==> config.mk <==
export PLATFORM = asap7
export DESIGN_NAME = fetch_unit
export DESIGN_NICKNAME = d
export VERILOG_FILES = /design/src/rtl/fetch_unit.sv
export SDC_FILE = /design/constraint.sdc
export NUM_CORES = 1
export LEC_CHECK = 0
export ABC_AREA = 1
export BUFFER_PORTS_ARGS = -buffer_cell BUFx4_ASAP7_75t_R
export CORE_ASPECT_RATIO = 0.6
export CORE_MARGIN = 1
export CORE_UTILIZATION = 25
export CORNER = TC
export CTS_CLUSTER_SIZE = 40
export DETAILED_ROUTE_END_ITERATION = 12
export PLACE_DENSITY_LB_ADDON = 0.08
export SLEW_MARGIN = 0
export SYNTH_ARGS = -nofsm -noshare
export SYNTH_HDL_FRONTEND = slang
export SYNTH_SLANG_ARGS = --single-unit
==> constraint.sdc <==
# times in ps, capacitances in fF
create_clock -name clk -period 390 [get_ports clk]
set_clock_uncertainty 5 [all_clocks]
set_input_delay 58.5 -clock clk [delete_from_list [all_inputs] [get_ports clk]]
set_output_delay 58.5 -clock clk [all_outputs]
set_load 10 [all_outputs]
==> src/rtl/fetch_unit.sv <==
// fetch_unit: instruction fetch stage. Owns the PC, fetches one word at a
// time from instruction memory over a req/ack handshake, presents it to
// decode over valid/ready, applies decode's redirects on the consume edge,
// and traps misaligned redirects and fetch timeouts into a sticky fault.
module fetch_unit #(
  parameter logic [31:0] RESET_PC       = 32'h0000_0000,
  parameter int unsigned TIMEOUT_CYCLES = 16
) (
  input  logic        clk,
  input  logic        rst,
  output logic        imem_req,
  output logic [31:0] imem_addr,
  input  logic        imem_ack,
  input  logic [31:0] imem_rdata,
  output logic [31:0] instruction,
  output logic [31:0] address_from_pc,
  output logic        instr_valid,
  input  logic        instr_ready,
  input  logic        addr_sel_for_pc,
  input  logic [31:0] address_to_pc_from_control,
  output logic        fault,
  output logic [31:0] fault_addr,
  output logic [31:0] retired_count
);

  // Timeout counter only needs to reach TIMEOUT_CYCLES; keep at least 1 bit
  // so a disabled timeout still elaborates cleanly.
  localparam int CW = (TIMEOUT_CYCLES > 0) ? $clog2(TIMEOUT_CYCLES + 1) : 1;
  localparam int unsigned TMO_LAST_I = (TIMEOUT_CYCLES > 0) ? TIMEOUT_CYCLES - 1 : 0;
  localparam logic [CW-1:0] TMO_LAST = CW'(TMO_LAST_I);
  localparam bit TMO_EN = (TIMEOUT_CYCLES != 0);

  typedef enum logic [1:0] {
    S_IDLE  = 2'd0,
    S_REQ   = 2'd1,
    S_HOLD  = 2'd2,
    S_FAULT = 2'd3
  } state_t;

  state_t        r_state;
  logic [31:0]   r_pc;
  logic [31:0]   r_instr;
  logic [31:0]   r_fault_addr;
  logic [31:0]   r_retired;
  logic          r_req;
  logic          r_valid;
  logic          r_fault;
  logic [CW-1:0] r_tmo;

  logic          w_redir_bad;
  logic [31:0]   w_pc_next;
  logic          w_tmo_hit;

  // A redirect is misaligned when its low two bits are set; they are never
  // masked, so the offending target is reported verbatim.
  assign w_redir_bad = addr_sel_for_pc && (address_to_pc_from_control[1:0] != 2'b00);
  assign w_pc_next   = addr_sel_for_pc ? address_to_pc_from_control : (r_pc + 32'd4);
  // The no-ack edge that would bring the count to TIMEOUT_CYCLES is the fault edge.
  assign w_tmo_hit   = TMO_EN && (r_tmo == TMO_LAST);

  // Fetch FSM: all outputs are registered and updated alongside the state.
  always_ff @(posedge clk or posedge rst) begin
    if (rst) begin
      r_state      <= S_IDLE;
      r_pc         <= RESET_PC;
      r_instr      <= 32'h0;
      r_fault_addr <= 32'h0;
      r_retired    <= 32'h0;
      r_req        <= 1'b0;
      r_valid      <= 1'b0;
      r_fault      <= 1'b0;
      r_tmo        <= '0;
    end else begin
      case (r_state)
        S_IDLE: begin
          r_state <= S_REQ;
          r_req   <= 1'b1;
          r_tmo   <= '0;
        end
        S_REQ: begin
          if (imem_ack) begin
            r_instr <= imem_rdata;
            r_valid <= 1'b1;
            r_req   <= 1'b0;
            r_tmo   <= '0;
            r_state <= S_HOLD;
          end else if (w_tmo_hit) begin
            r_fault_addr <= r_pc;
            r_fault      <= 1'b1;
            r_req        <= 1'b0;
            r_state      <= S_FAULT;
          end else begin
            r_tmo <= r_tmo + CW'(1);
          end
        end
        S_HOLD: begin
          // Redirect inputs only matter on the consume edge.
          if (instr_ready) begin
            r_retired <= r_retired + 32'd1;
            r_valid   <= 1'b0;
            if (w_redir_bad) begin
              r_fault_addr <= address_to_pc_from_control;
              r_fault      <= 1'b1;
              r_state      <= S_FAULT;
            end else begin
              r_pc    <= w_pc_next;
              r_req   <= 1'b1;
              r_tmo   <= '0;
              r_state <= S_REQ;
            end
          end
        end
        S_FAULT: begin
          // Sticky until reset; PC stays frozen at the faulting context.
          r_req   <= 1'b0;
          r_valid <= 1'b0;
        end
        default: begin
          r_state <= S_IDLE;
          r_req   <= 1'b0;
          r_valid <= 1'b0;
        end
      endcase
    end
  end

  assign imem_req        = r_req;
  assign imem_addr       = r_pc;
  assign address_from_pc = r_pc;
  assign instruction     = r_instr;
  assign instr_valid     = r_valid;
  assign fault           = r_fault;
  assign fault_addr      = r_fault_addr;
  assign retired_count   = r_retired;

endmodule

---- After elaboration in Yosys (flattened, before gate mapping) ----
Index checks and enable logic that the tools add are counted.
word-level totals
  bits in registers ....................... 138
  bits in latches ......................... 0
  RAM bits ................................ 0
  ROM bits ................................ 0
  bits of input ports ..................... 69
  output and inout bits ................... 163
  logic and storage cells ................. 68
  memories kept ........................... 0
operators by class
  $add $sub $neg .......................... 3
  multiply operators ...................... 0
  divide/modulo/power cells ............... 0
  order comparisons ....................... 0
  equality and inequality tests ........... 12
  shift operators ......................... 0
  mux-type cells .......................... 29
  bitwise logic cells ..................... 1
  reduce and logical (&&, ||, !) cells .... 14
operators by type and width
  cell                     count
  $mux W32                 5
  $pmux W32 S2             1
  $add A32 B1 Y32 const B  1
  $add A32 B3 Y32 const B  1
  $mux W5                  4
  $pmux W5 S3              1
  $ne A2 B2 Y1 const B     6
  $reduce_and A3 Y1        4
  $mux W1                  10
  $mux W2                  4
  $ne A3 B3 Y1 const B     2
  $pmux W2 S3              1
  $reduce_bool A3 Y1       2
  $add A5 B1 Y5 const B    1
  $eq A5 B4 Y1 const B     1
  $reduce_and A5 Y1        1
  $eq A2 B2 Y1 const B     2
  $pmux W1 S4              1
  $reduce_and A2 Y1        2
  $reduce_and A4 Y1        1
  $reduce_bool A2 Y1       2
  $pmux W1 S3              1
  $eq A2 B1 Y1 const B     1
  $logic_not A2 Y1         1
  other kinds (3)          3

---- Longest topological paths before layout ----
Gate-level depths: netlist of run 1.
  depth in word-level cells ............... 5
  mapped depth ............................ 9
  gate-level depth less buffers ........... 8

---- Worst setup path after synthesis of run 1 ----
Ideal clock, no wire load.
  kind .................................... flip-flop to flip-flop
  start ................................... reg r_retired[2] (netlist: retired_count[2])
  end ..................................... reg r_retired[22] (netlist: retired_count[22])
  library setup time ...................... 19.9 ps
  data arrival time ....................... 269.8 ps
  required time ........................... 365.1 ps
  setup slack ............................. 95.2 ps
  stages on the path, launching flop included .. 8
  path buffers ............................ 0
  period minus slack after synthesis ...... 294.8 ps
  cells stage by stage .................... DFFASRHQNx1 INVx1 NAND2x1 INVx1 AND3x1 NAND2x1 NOR2x1 XOR2x2
between the ends
  word-level cells in the longest chain between the ends .. 1
ends and longest elaborated chain
  what                      line  text
  start: declaration        44    logic [31:0] r_retired;
  start signal: assignment  99    r_retired <= r_retired + 32'd1;
  $add A32 B1 Y32           99
No other way between the ends.
A chain may end at the register's enable or synchronous reset.

---- Worst setup path in the final report of run 1 ----
  start ................................... reg r_state[0]
  end ..................................... reg r_retired[9] (netlist: retired_count[9])
between the ends
  word-level cells in the longest chain between the ends .. 2
ends and longest elaborated chain
  what                                line  text
  start: declaration                  40    state_t r_state;
  start signal: assignment            64    r_state <= S_IDLE;
  start signal: assignment            76    r_state <= S_REQ;
  start signal: assignment            86    r_state <= S_HOLD;
  $eq A2 B2 Y1                        74    case (r_state)
  $reduce_and A2 Y1 (no source line)  -
No other way between the ends.

==> reports/qor.yml, run 1 <==
synth:
  synth_area_sq_um: 124
  ys_warn_count: 1
  seq_area_frac_synth_pct: 42.1
  ys_ff_latch: 138
  synth_area_per_cell_sq_um: 0.131
  syn_inst: 952
  synth_cell_types: 29
worst_setup_path:
  cp_max_fo: 8
  critPathCaptureType: "flip-flop"
  worstSetupPathType: "flip-flop to flip-flop"
  worstSetupStartpointType: "flip-flop"
  cp_data_arrival_time_ps: 396
  required_ps: 443
status:
  status: "finished clean"
sta:
  timing.final.max_slew_violations: 0
  fin_tns_setup_ps: 0
  hold_violations: 0
  clock.fmax_ghz: 2.92
  whs_ps: 3.71
  tightest_slew_ps: 143
  final-setup-viol-count: 0
  layout_min_cycle_time_ps: 343
  period_share_pct: 87.9
  rsz0062_at_grt: "false"
  slew_headroom_pct: 55.4
global_routing:
  grt_pass1_wl_mm: 5.20
  grt_pass1_vias: 9021
  grt_max_degree: 67
  overflow: 0
  grt_usage_pct: 7.17
placement:
  dp.cells: 1429
  dp_hpwl_mm: 2.71
  port_buffers: 231
  gp_congestion: 0.544
min_path:
  min-delay-path-class: "primary input to flip-flop"
die:
  start_util_pct: 25.4
  coreArea_sq_um: 489
  die_h_microns: 19.3
  rows: 63
  die_area_sq_um: 593
  ioPinCount: 232
  die_w_microns: 30.8
drt:
  wl_mm: 3.51
  drt-initial-drc-count: 175
  first_pass_iters: 3
  routedWlPerCell_microns: 2.32
  ant_nets: 0
  post-route-drc-count: 0
  viasPerCell: 6.27
  num_vias: 9489
clocking:
  ctsHtreeMaxLevel: 4
  cts_buffer_depth: 2
  cts_tree: "built"
  cts_buffers: 17
  cts_resized: 0
  clock_latency_ps: 85
  cts.clk_slew.worst_paths_ps: 13
  clock_sinks: 138
  clock-root-buffer: "BUFx8"
cells_and_area:
  num_antenna_cells: 0
  drive_gt1_share_pct: 29.7
  area_growth_pct: 33.7
  fin_nets: 1413
  stdcell_count: 1513
  fillers: 2449
power_and_ir_drop:
  p_leak_nw: 128
  power.density_nw_per_um2: 19000
  max-vdd-ir-drop_v: 0.00691
run:
  drv_cap: 0
-- placed cells by master, fill, tap and decap left out, types with 8 or more instances in the layout --
cell type / instances
AOI22x1: 23
NOR2x1: 172
BUFx16f: 16
AND4x1: 8
NAND3x1: 9
TIEHIx1: 138
INVx1: 157
XOR2x2: 26
OAI21x1: 104
NAND2x1: 72
BUFx3: 13
AND3x1: 16
AO21x1: 86
AOI21x1: 14
BUFx4: 231
AND2x2: 24
BUFx2: 54
DFFASRHQNx1: 138
-- sequential cells by signal, summed over array words and instances (netlist names) --
register / flops
fault_addr: 32
r_tmo: 5
instruction: 32
address_from_pc: 32
instr_valid: 1
r_state: 2
retired_count: 32
fault: 1
imem_req: 1
-- layout make-up --
class	count	area (sq um)	share of cell area [%]
clock inverter	9	0.773	0.465
multi-input combinational	581	59.4	35.8
tap	158	4.61	2.77
inverter	163	7.25	4.36
tie	138	6.04	3.63
timing repair buffer	305	29.7	17.9
clock buffer	21	6.07	3.65
sequential	138	52.3	31.5
-- where the power goes --
group,internal [W],total (W),switching (W),leakage (nW)
clock network,0.000338,0.000545,0.000207,10.4
registers,0.000606,0.000754,0.000148,22.8
logic,0.000604,0.00186,0.00125,94.6
total,0.00155,0.00315,0.00161,128
-- through the flow --
stage / cell area (sq um) / power, W / utilization [%] / setup slack, ps
2_1_floorplan: 130 / 0.00219 / - / 95.2
3_3_place_gp: 155 / 0.00263 / 31.8 / 54.1
3_5_place_dp: 155 / 0.00263 / 31.8 / 51.6
4_1_cts: 166 / 0.00319 / 34.0 / 45.4
5_1_grt: 166 / 0.00326 / 34.0 / 30.8
6_report: 166 / 0.00315 / 34.0 / 47.0
-- routing by layer --
metal | track usage (%) | wire length (microns) | up-vias
M7 | 0 | 0 | -
M6 | 0 | 0 | 0
M5 | 2.83 | 209 | 0
M4 | 2.18 | 176 | 210
M3 | 13.0 | 1540 | 396
M2 | 17.3 | 1580 | 5285
M1 | - | - | 3598
-- repair_timing --
action / CTS / global route
endpoints found under the hold margin: 57 / 0
setup buffers: 0 / 0
hold buffers: 54 / 0
-- final timing paths --
kind | from | endpoint | slack (ps) | cells after the start
worst min-delay path | address_to_pc_from_control[3] | address_from_pc[3]$_DFFE_PP0P_ | 4 | 3
worst min register to register | fault$_DFFE_PP0P_ | fault$_DFFE_PP0P_ | 50 | 1
worst max-delay path | r_state[0]$_DFFE_PP0P_ | retired_count[9]$_DFFE_PP0P_ | 47 | 7
min in group asynchronous | rst | instruction[16]$_DFFE_PP0P_ | 17 | 3
max in group asynchronous | rst | address_from_pc[16]$_DFFE_PP0P_ | 244 | 4
worst max register to register | r_state[0]$_DFFE_PP0P_ | retired_count[9]$_DFFE_PP0P_ | 47 | 7
-- synthesized netlist by cell type --
master       number  share of area, %
NOR2x1          172                12
INVx1           158               5.6
DFFASRHQNx1     138                42
OAI21x1         104               9.8
AO21x1           86               6.1
NAND2x1          72               5.1
BUFx2            62               3.6
XOR2x2           26               3.4
AND2x2           24               1.7
AOI22x1          23               2.7
AND3x1           16               1.1
AOI21x1          14               1.3
NAND3x1           9               1.2
AND4x1            8              0.66
NOR3x1            6              0.77
INVx2             5              0.23
OA21x2            5              0.41
BUFx3             4              0.28
BUFx6f            3              0.35
NAND2x2           3              0.35
OR3x1             3              0.21
NOR2x2            2              0.23
OAI22x1           2              0.23
OR4x1             2              0.16
AO221x1           1              0.12
AO22x1            1              0.11
OA22x2            1              0.12
OR2x2             1             0.070
TIEHIx1           1             0.035
-- logic make-up after synthesis --
group	synth area share (%)
xor+xnor	3.36
other cells	0.0352
flops	42.1
simple gates	23.6
compound gates	20.8
buf+inv	10.1
-- worst max-delay path, cell delays in order (launching register included) --
cell and delay, ps:
DFFASRHQNx1 73, INVx2 25, NOR2x1 23, NAND2x1 65, BUFx6f 41, NOR2x1 24, AND3x1 28, XOR2x2 35
No activity file was read; power rests on OpenSTA's default activity.
==> inputs of run 2 (changes only) <==
- clock period: 390 -> 351 ps (I/O delays scaled with it)
==> run 2 against run 1 <==
Net effect: critical path depth rose by 1; count of clock-buffer cells in the layout unchanged; routed wire length rose by 1.4%; maximum frequency rose by 8.6%; critical path type unchanged; die area is the same; highest routed layer unchanged; sequential cell count unchanged; non-clock buffer count increased by 9; first-iteration DRC count is 8.6% lower; critical endpoint is now address_from_pc[10]$_DFFE_PP0P_; combinational power rose by 12%; largest power group unchanged.
==> reports/qor.yml, run 2 (synthesized netlist as in run 1, its figures left out) <==
clocking:
  hold_buffers: 57  # +5.6%
  cts_tree: "built"
  cts_buffers: 17  # unchanged
  clock_sinks: 138  # unchanged
  ctsHtreeMaxLevel: 4  # unchanged
  cts_resized: 0  # unchanged
  cts_buffer_depth: 2  # unchanged
  clock_latency_ps: 84  # about the same
  clock-root-buffer: "BUFx8"
  postCtsSetupBuffers: 0  # unchanged
  cts.clk_slew.worst_paths_ps: 18  # +5 ps
drt:
  detailroute.wirelength.m3_mm: 1.58  # +2.9%
  dr_wl_m4_microns: 191  # +8.5%
  first_pass_iters: 4  # +1
  m2Wirelength_mm: 1.59  # +0.44%
  viasPerCell: 6.27  # about the same
  ant_nets: 0  # unchanged
  drt-initial-drc-count: 160  # -8.6%
  routedWlPerCell_microns: 2.33  # +0.67%
  num_vias: 9555  # +0.70%
  wl_mm: 3.55  # +1.4%
  post-route-drc-count: 0  # unchanged
sta:
  slew_headroom_pct: 59.5  # +4.1 points
  clock.fmax_ghz: 3.17  # +8.6%
  period_share_pct: 90.0  # +2.0 points
  rsz0062_at_grt: "false"
  tightest_slew_ps: 130  # -13.2 ps
  final-setup-viol-count: 0  # unchanged
  fin_tns_setup_ps: 0  # unchanged
  setup_ws_ps: 35.2  # -11.8 ps
  timing.final.max_slew_violations: 0  # unchanged
  layout_min_cycle_time_ps: 316  # -27.2 ps
  hold_violations: 0  # unchanged
run:
  drv_cap: 0  # unchanged
die:
  die_h_microns: 19.3  # unchanged
  die_area_sq_um: 593  # unchanged
  die_w_microns: 30.8  # unchanged
  rows: 63  # unchanged
  coreArea_sq_um: 489  # unchanged
  start_util_pct: 25.4  # unchanged
  ioPinCount: 232  # unchanged
cells_and_area:
  design_area_sq_um: 167  # +0.63%
  num_antenna_cells: 0  # unchanged
  fillers: 2465  # +0.65%
  final_common_cell: "BUFx4"
  drive_gt1_share_pct: 30.3  # +0.57 points
  final_cell_mix: "231 x BUFx4, 172 x NOR2x1, 157 x INVx1, 138 x DFFASRHQNx1, 138 x TIEHIx1"
  fin_nets: 1422  # +0.64%
  fin_util_pct: 34.2  # +0.21 points
  area_growth_pct: 34.5
global_routing:
  grt_max_degree: 67  # unchanged
  overflow: 0  # unchanged
  grt_pass1_wl_mm: 5.27  # +1.2%
  grt_pass1_vias: 8992  # -0.32%
  use_m2_pct: 17.8  # +0.49 points
  grt_use_m4_pct: 2.18  # -0.0064 points
  use_m3_pct: 13.4  # +0.32 points
  grt_usage_pct: 7.29  # +0.11 points
  busiest_layer: "M2"
worst_setup_path:
  worstPathCellList: "INVx2 -> NAND2x1 -> NOR2x1 -> NAND2x1 -> NOR2x1 -> BUFx3 -> AO22x1 -> OR2x2"
  cp_data_arrival_time_ps: 384  # -13 ps
  crit_path_top_delay_cell: "DFFASRHQNx1"
  r2r_end: "address_from_pc[10]$_DFFE_PP0P_"
  worstSetupStartpointType: "flip-flop"
  worstRegToRegCells: 8  # +1
  required_ps: 419  # -25 ps
  worstSetupPathType: "flip-flop to flip-flop"
  max_stage_delay_ps: 73  # about the same
  reg2reg_setup_slack_ps: 35  # -12 ps
  r2r-start: "r_state[1]$_DFFE_PP0P_"
  crit_family: "simple AND/OR/NAND/NOR gates"
  critPathCaptureType: "flip-flop"
  cp_num_buf_inv: 2  # unchanged
  cp_max_fo: 10  # +2
power_and_ir_drop:
  total_power_w: 0.00353  # +12%
  p_leak_nw: 130  # +1.4%
  max-vdd-ir-drop_v: 0.00830  # +20%
  power.density_nw_per_um2: 21100  # +11%
placement:
  placed_area_sq_um: 156  # +0.41%
  dpl_worst_slack_ps: 38.1  # -13.6 ps
  gp_congestion: 0.547  # +0.62%
  dp_hpwl_mm: 2.75  # +1.7%
  port_buffers: 231  # unchanged
min_path:
  min-delay-path-class: "primary input to flip-flop"
  hold_start: "address_to_pc_from_control[18]"
  holdPathStages: 4  # +1
  hold_path_end: "address_from_pc[18]$_DFFE_PP0P_"
status:
  status: "finished clean"
-- run 2: cell types whose count changed in the layout (fill, tap and decap cells not counted), sizes merged --
cell / previous run / this run
INV: 172 / 174
BUF: 326 / 335
-- run 2: metrics by stage --
step / hold WS, ps / instances
after detailed placement: 51.1 / 1435
after global routing: 3.99 / 1524
after CTS: 2.52 / 1524
after floorplan: 48.9 / 1089
final: 6.40 / 1524
after global placement: 51.3 / 1435
-- run 2: tightest hold or removal path, delay by kind of cell --
kind / cells / cell delay (ps)
buffers and inverters: 2 / 40
AO/OA/AOI/OAI: 2 / 18
-- run 2: area by class of cell --
cell class	count	area [sq um]	share of cell area (%)
clock buffers	21	5.99	3.59
clock inverters	11	1.04	0.619
inverters	163	7.25	4.34
multi-input cells	581	59.4	35.5
flip-flops and latches	138	52.3	31.3
well taps	158	4.61	2.76
tie cells	138	6.04	3.61
repair buffers	314	30.5	18.3
-- run 2: how the worst max path moves through the flow --
stage                                    startpoint                              end  slack [ps]  cells after the start
floorplan              retired_count[2]$_DFFE_PP0P_    retired_count[22]$_DFFE_PP0P_          56                      7
global placement     address_from_pc[3]$_DFFE_PP0P_  address_from_pc[22]$_DFFE_PP0P_          37                      7
detailed placement           r_state[1]$_DFFE_PP0P_  address_from_pc[10]$_DFFE_PP0P_          38                      8
CTS                 address_from_pc[23]$_DFFE_PP0P_              address_from_pc[23]          33                      2
global route                 r_state[1]$_DFFE_PP0P_  address_from_pc[10]$_DFFE_PP0P_          19                      8
finish                       r_state[1]$_DFFE_PP0P_  address_from_pc[10]$_DFFE_PP0P_          35                      8
-- run 2: power breakdown --
group / total, W / internal [W] / switching, W
sequential: 0.000831 / 0.000673 / 0.000158
clock: 0.000617 / 0.000376 / 0.000241
combinational: 0.00208 / 0.000677 / 0.00140
total: 0.00353 / 0.00173 / 0.00180
-- run 2: routing by layer --
layer / vias to the layer above / part of all wire [%]
M1: 3618 / -
M2: 5285 / 45
M3: 446 / 45
M4: 206 / 5.4
M5: 0 / 5.4
M6: 0 / 0
M7: - / 0
==> inputs of run 3 (changes only) <==
- BUFFER_PORTS_ARGS: -buffer_cell BUFx4_ASAP7_75t_R -> -buffer_cell BUFx2_ASAP7_75t_R
- CORE_UTILIZATION: 25 -> 45
==> run 3 against run 2 <==
Net effect: worst hold slack worse by 5.2 ps; total power is 4.1% lower; cell count is 4.3% lower; critical endpoint is now address_from_pc[7]$_DFFE_PP0P_.
==> reports/qor.yml, run 3 (synthesized netlist as in run 1, its figures left out) <==
placement:
  port_buffers: 231  # unchanged
  placed_area_sq_um: 147  # -5.6%
  dp.cells: 1369  # -4.6%
  gp_congestion: 0.561  # +2.5%
  dp_hpwl_mm: 2.33  # -15%
cells_and_area:
  fillers: 1519  # -38%
  drive_gt1_share_pct: 30.2  # -0.10 points
  design_area_sq_um: 159  # -5.1%
  final_common_cell: "BUFx2"
  final_cell_mix: "292 x BUFx2, 172 x NOR2x1, 157 x INVx1, 138 x DFFASRHQNx1, 138 x TIEHIx1"
  num_antenna_cells: 0  # unchanged
  area_growth_pct: 27.7
  fin_nets: 1420  # -0.14%
  stdcell_count: 1458  # -4.3%
die:
  ioPinCount: 232  # unchanged
  die_w_microns: 23.5  # -24%
  die_area_sq_um: 349  # -41%
  rows: 47  # -25%
  start_util_pct: 45.8  # +20 points
  die_h_microns: 14.9  # -23%
  coreArea_sq_um: 271  # -44%
power_and_ir_drop:
  total_power_w: 0.00338  # -4.1%
  max-vdd-ir-drop_v: 0.00816  # -1.6%
  power.density_nw_per_um2: 21300  # +0.99%
  p_leak_nw: 116  # -11%
sta:
  fin_tns_setup_ps: 0  # unchanged
  layout_min_cycle_time_ps: 333  # +16.9 ps
  period_share_pct: 94.8  # +4.8 points
  timing.final.max_slew_violations: 0  # unchanged
  tightest_slew_ps: 155  # +25.3 ps
  rsz0062_at_grt: "false"
  final-setup-viol-count: 0  # unchanged
  slew_headroom_pct: 51.6  # -7.9 points
  clock.fmax_ghz: 3.01  # -5.1%
  hold_violations: 0  # unchanged
clocking:
  cts_tree: "built"
  cts.clk_slew.worst_paths_ps: 12  # -6 ps
  cts_resized: 0  # unchanged
  clock_sinks: 138  # unchanged
  postCtsSetupBuffers: 0  # unchanged
  ctsHtreeMaxLevel: 4  # unchanged
  clock_latency_ps: 80  # -4 ps
  hold_buffers: 57  # unchanged
  cts_buffers: 17  # unchanged
  cts_buffer_depth: 2  # unchanged
  clock-root-buffer: "BUFx8"
worst_setup_path:
  r2r_end: "address_from_pc[7]$_DFFE_PP0P_"
  cp_data_arrival_time_ps: 386  # +2 ps
  worstPathCellList: "INVx2 -> NAND2x1 -> NOR2x1 -> NAND2x1 -> BUFx6f -> INVx1 -> BUFx3 -> OA21x2 -> AO21x1"
  reg2reg_setup_slack_ps: 18  # -17 ps
  worstSetupPathType: "flip-flop to flip-flop"
  cpMostUsedCell: "NAND2x1"
  crit_path_end: "address_from_pc[7]$_DFFE_PP0P_"
  worstRegToRegCells: 9  # +1
  max_stage_delay_ps: 75  # +2 ps
  crit_family: "buffers and inverters"
  crit_path_top_delay_cell: "DFFASRHQNx1"
  critPathLaunch: "r_state[1]$_DFFE_PP0P_"
  required_ps: 404  # -15 ps
  critPathCaptureType: "flip-flop"
  cp_num_cells: 9  # +1
  r2r-start: "r_state[1]$_DFFE_PP0P_"
  worstSetupStartpointType: "flip-flop"
  cp_num_buf_inv: 4  # +2
  cp_max_fo: 30  # +20
status:
  status: "finished clean"
drt:
  routedWlPerCell_microns: 2.06  # -12%
  drt-initial-drc-count: 139  # -13%
  wl_mm: 3.00  # -16%
  num_vias: 9603  # +0.50%
  ant_nets: 0  # unchanged
  viasPerCell: 6.59  # +5.1%
  first_pass_iters: 4  # unchanged
  post-route-drc-count: 0  # unchanged
global_routing:
  grt_max_degree: 67  # unchanged
  overflow: 0  # unchanged
  grt_pass1_wl_mm: 4.67  # -11%
  grt_usage_pct: 10.6  # +3.3 points
  grt_pass1_vias: 8536  # -5.1%
min_path:
  min-delay-path-class: "primary input to asynchronous set/reset pin"
run:
  drv_cap: 0  # unchanged
## run 3: cell types whose count changed in the layout (fill, tap and decap cells not counted), sizes merged
| cell | change |
|---|---|
| INV | -8 |
| BUF | +6 |
## run 3: how the worst min path moves through the flow
stage               slack, ps  cells past startpoint                           to
detailed placement         51                      1            fault$_DFFE_PP0P_
finish                      1                      3      instr_valid$_DFFE_PP0P_
global route                3                      3  instruction[24]$_DFFE_PP0P_
global placement           52                      1         r_tmo[2]$_DFFE_PP0P_
floorplan                  49                      1            fault$_DFFE_PP0P_
CTS                         3                      3  instruction[16]$_DFFE_PP0P_
## run 3: final cells by class
class	count	area, sq um	share of cell area [%]
Clock inverter	3	0.248	0.156
Tap cell	94	2.74	1.73
Tie cell	138	6.04	3.80
Multi-Input combinational cell	581	59.4	37.4
Inverter	163	7.25	4.57
Timing Repair Buffer	312	23.6	14.9
Clock buffer	29	7.12	4.48
Sequential cell	138	52.3	33.0
## run 3: report_power, final
group	total, W	switching [W]	internal (W)
Clock	0.000631	0.000210	0.000420
Sequential	0.000832	0.000158	0.000674
Combinational	0.00192	0.00140	0.000525
Total	0.00338	0.00176	0.00162
## run 3: worst min-delay path, stage by stage
cell	delay, ps
BUFx2	15
BUFx2	20
INVx4	27
## run 3: stage by stage
step           hold slack [ps]  utilization [%]  setup slack, ps
2_1_floorplan             48.9                -             56.2
3_3_place_gp              51.8             54.2             36.5
3_5_place_dp              50.6             54.2             32.2
4_1_cts                   3.42             58.5             26.3
5_1_grt                   3.35             58.5             10.4
6_report                  1.20             58.5             18.4
## run 3: metal layers
| metal | track usage, % | wire (microns) |
|---|---|---|
| M2 | 27.2 | 1280 |
| M3 | 18.1 | 1310 |
| M4 | 3.98 | 292 |
| M5 | 2.85 | 116 |
| M6 | 0 | 0 |
| M7 | 0 | 0 |
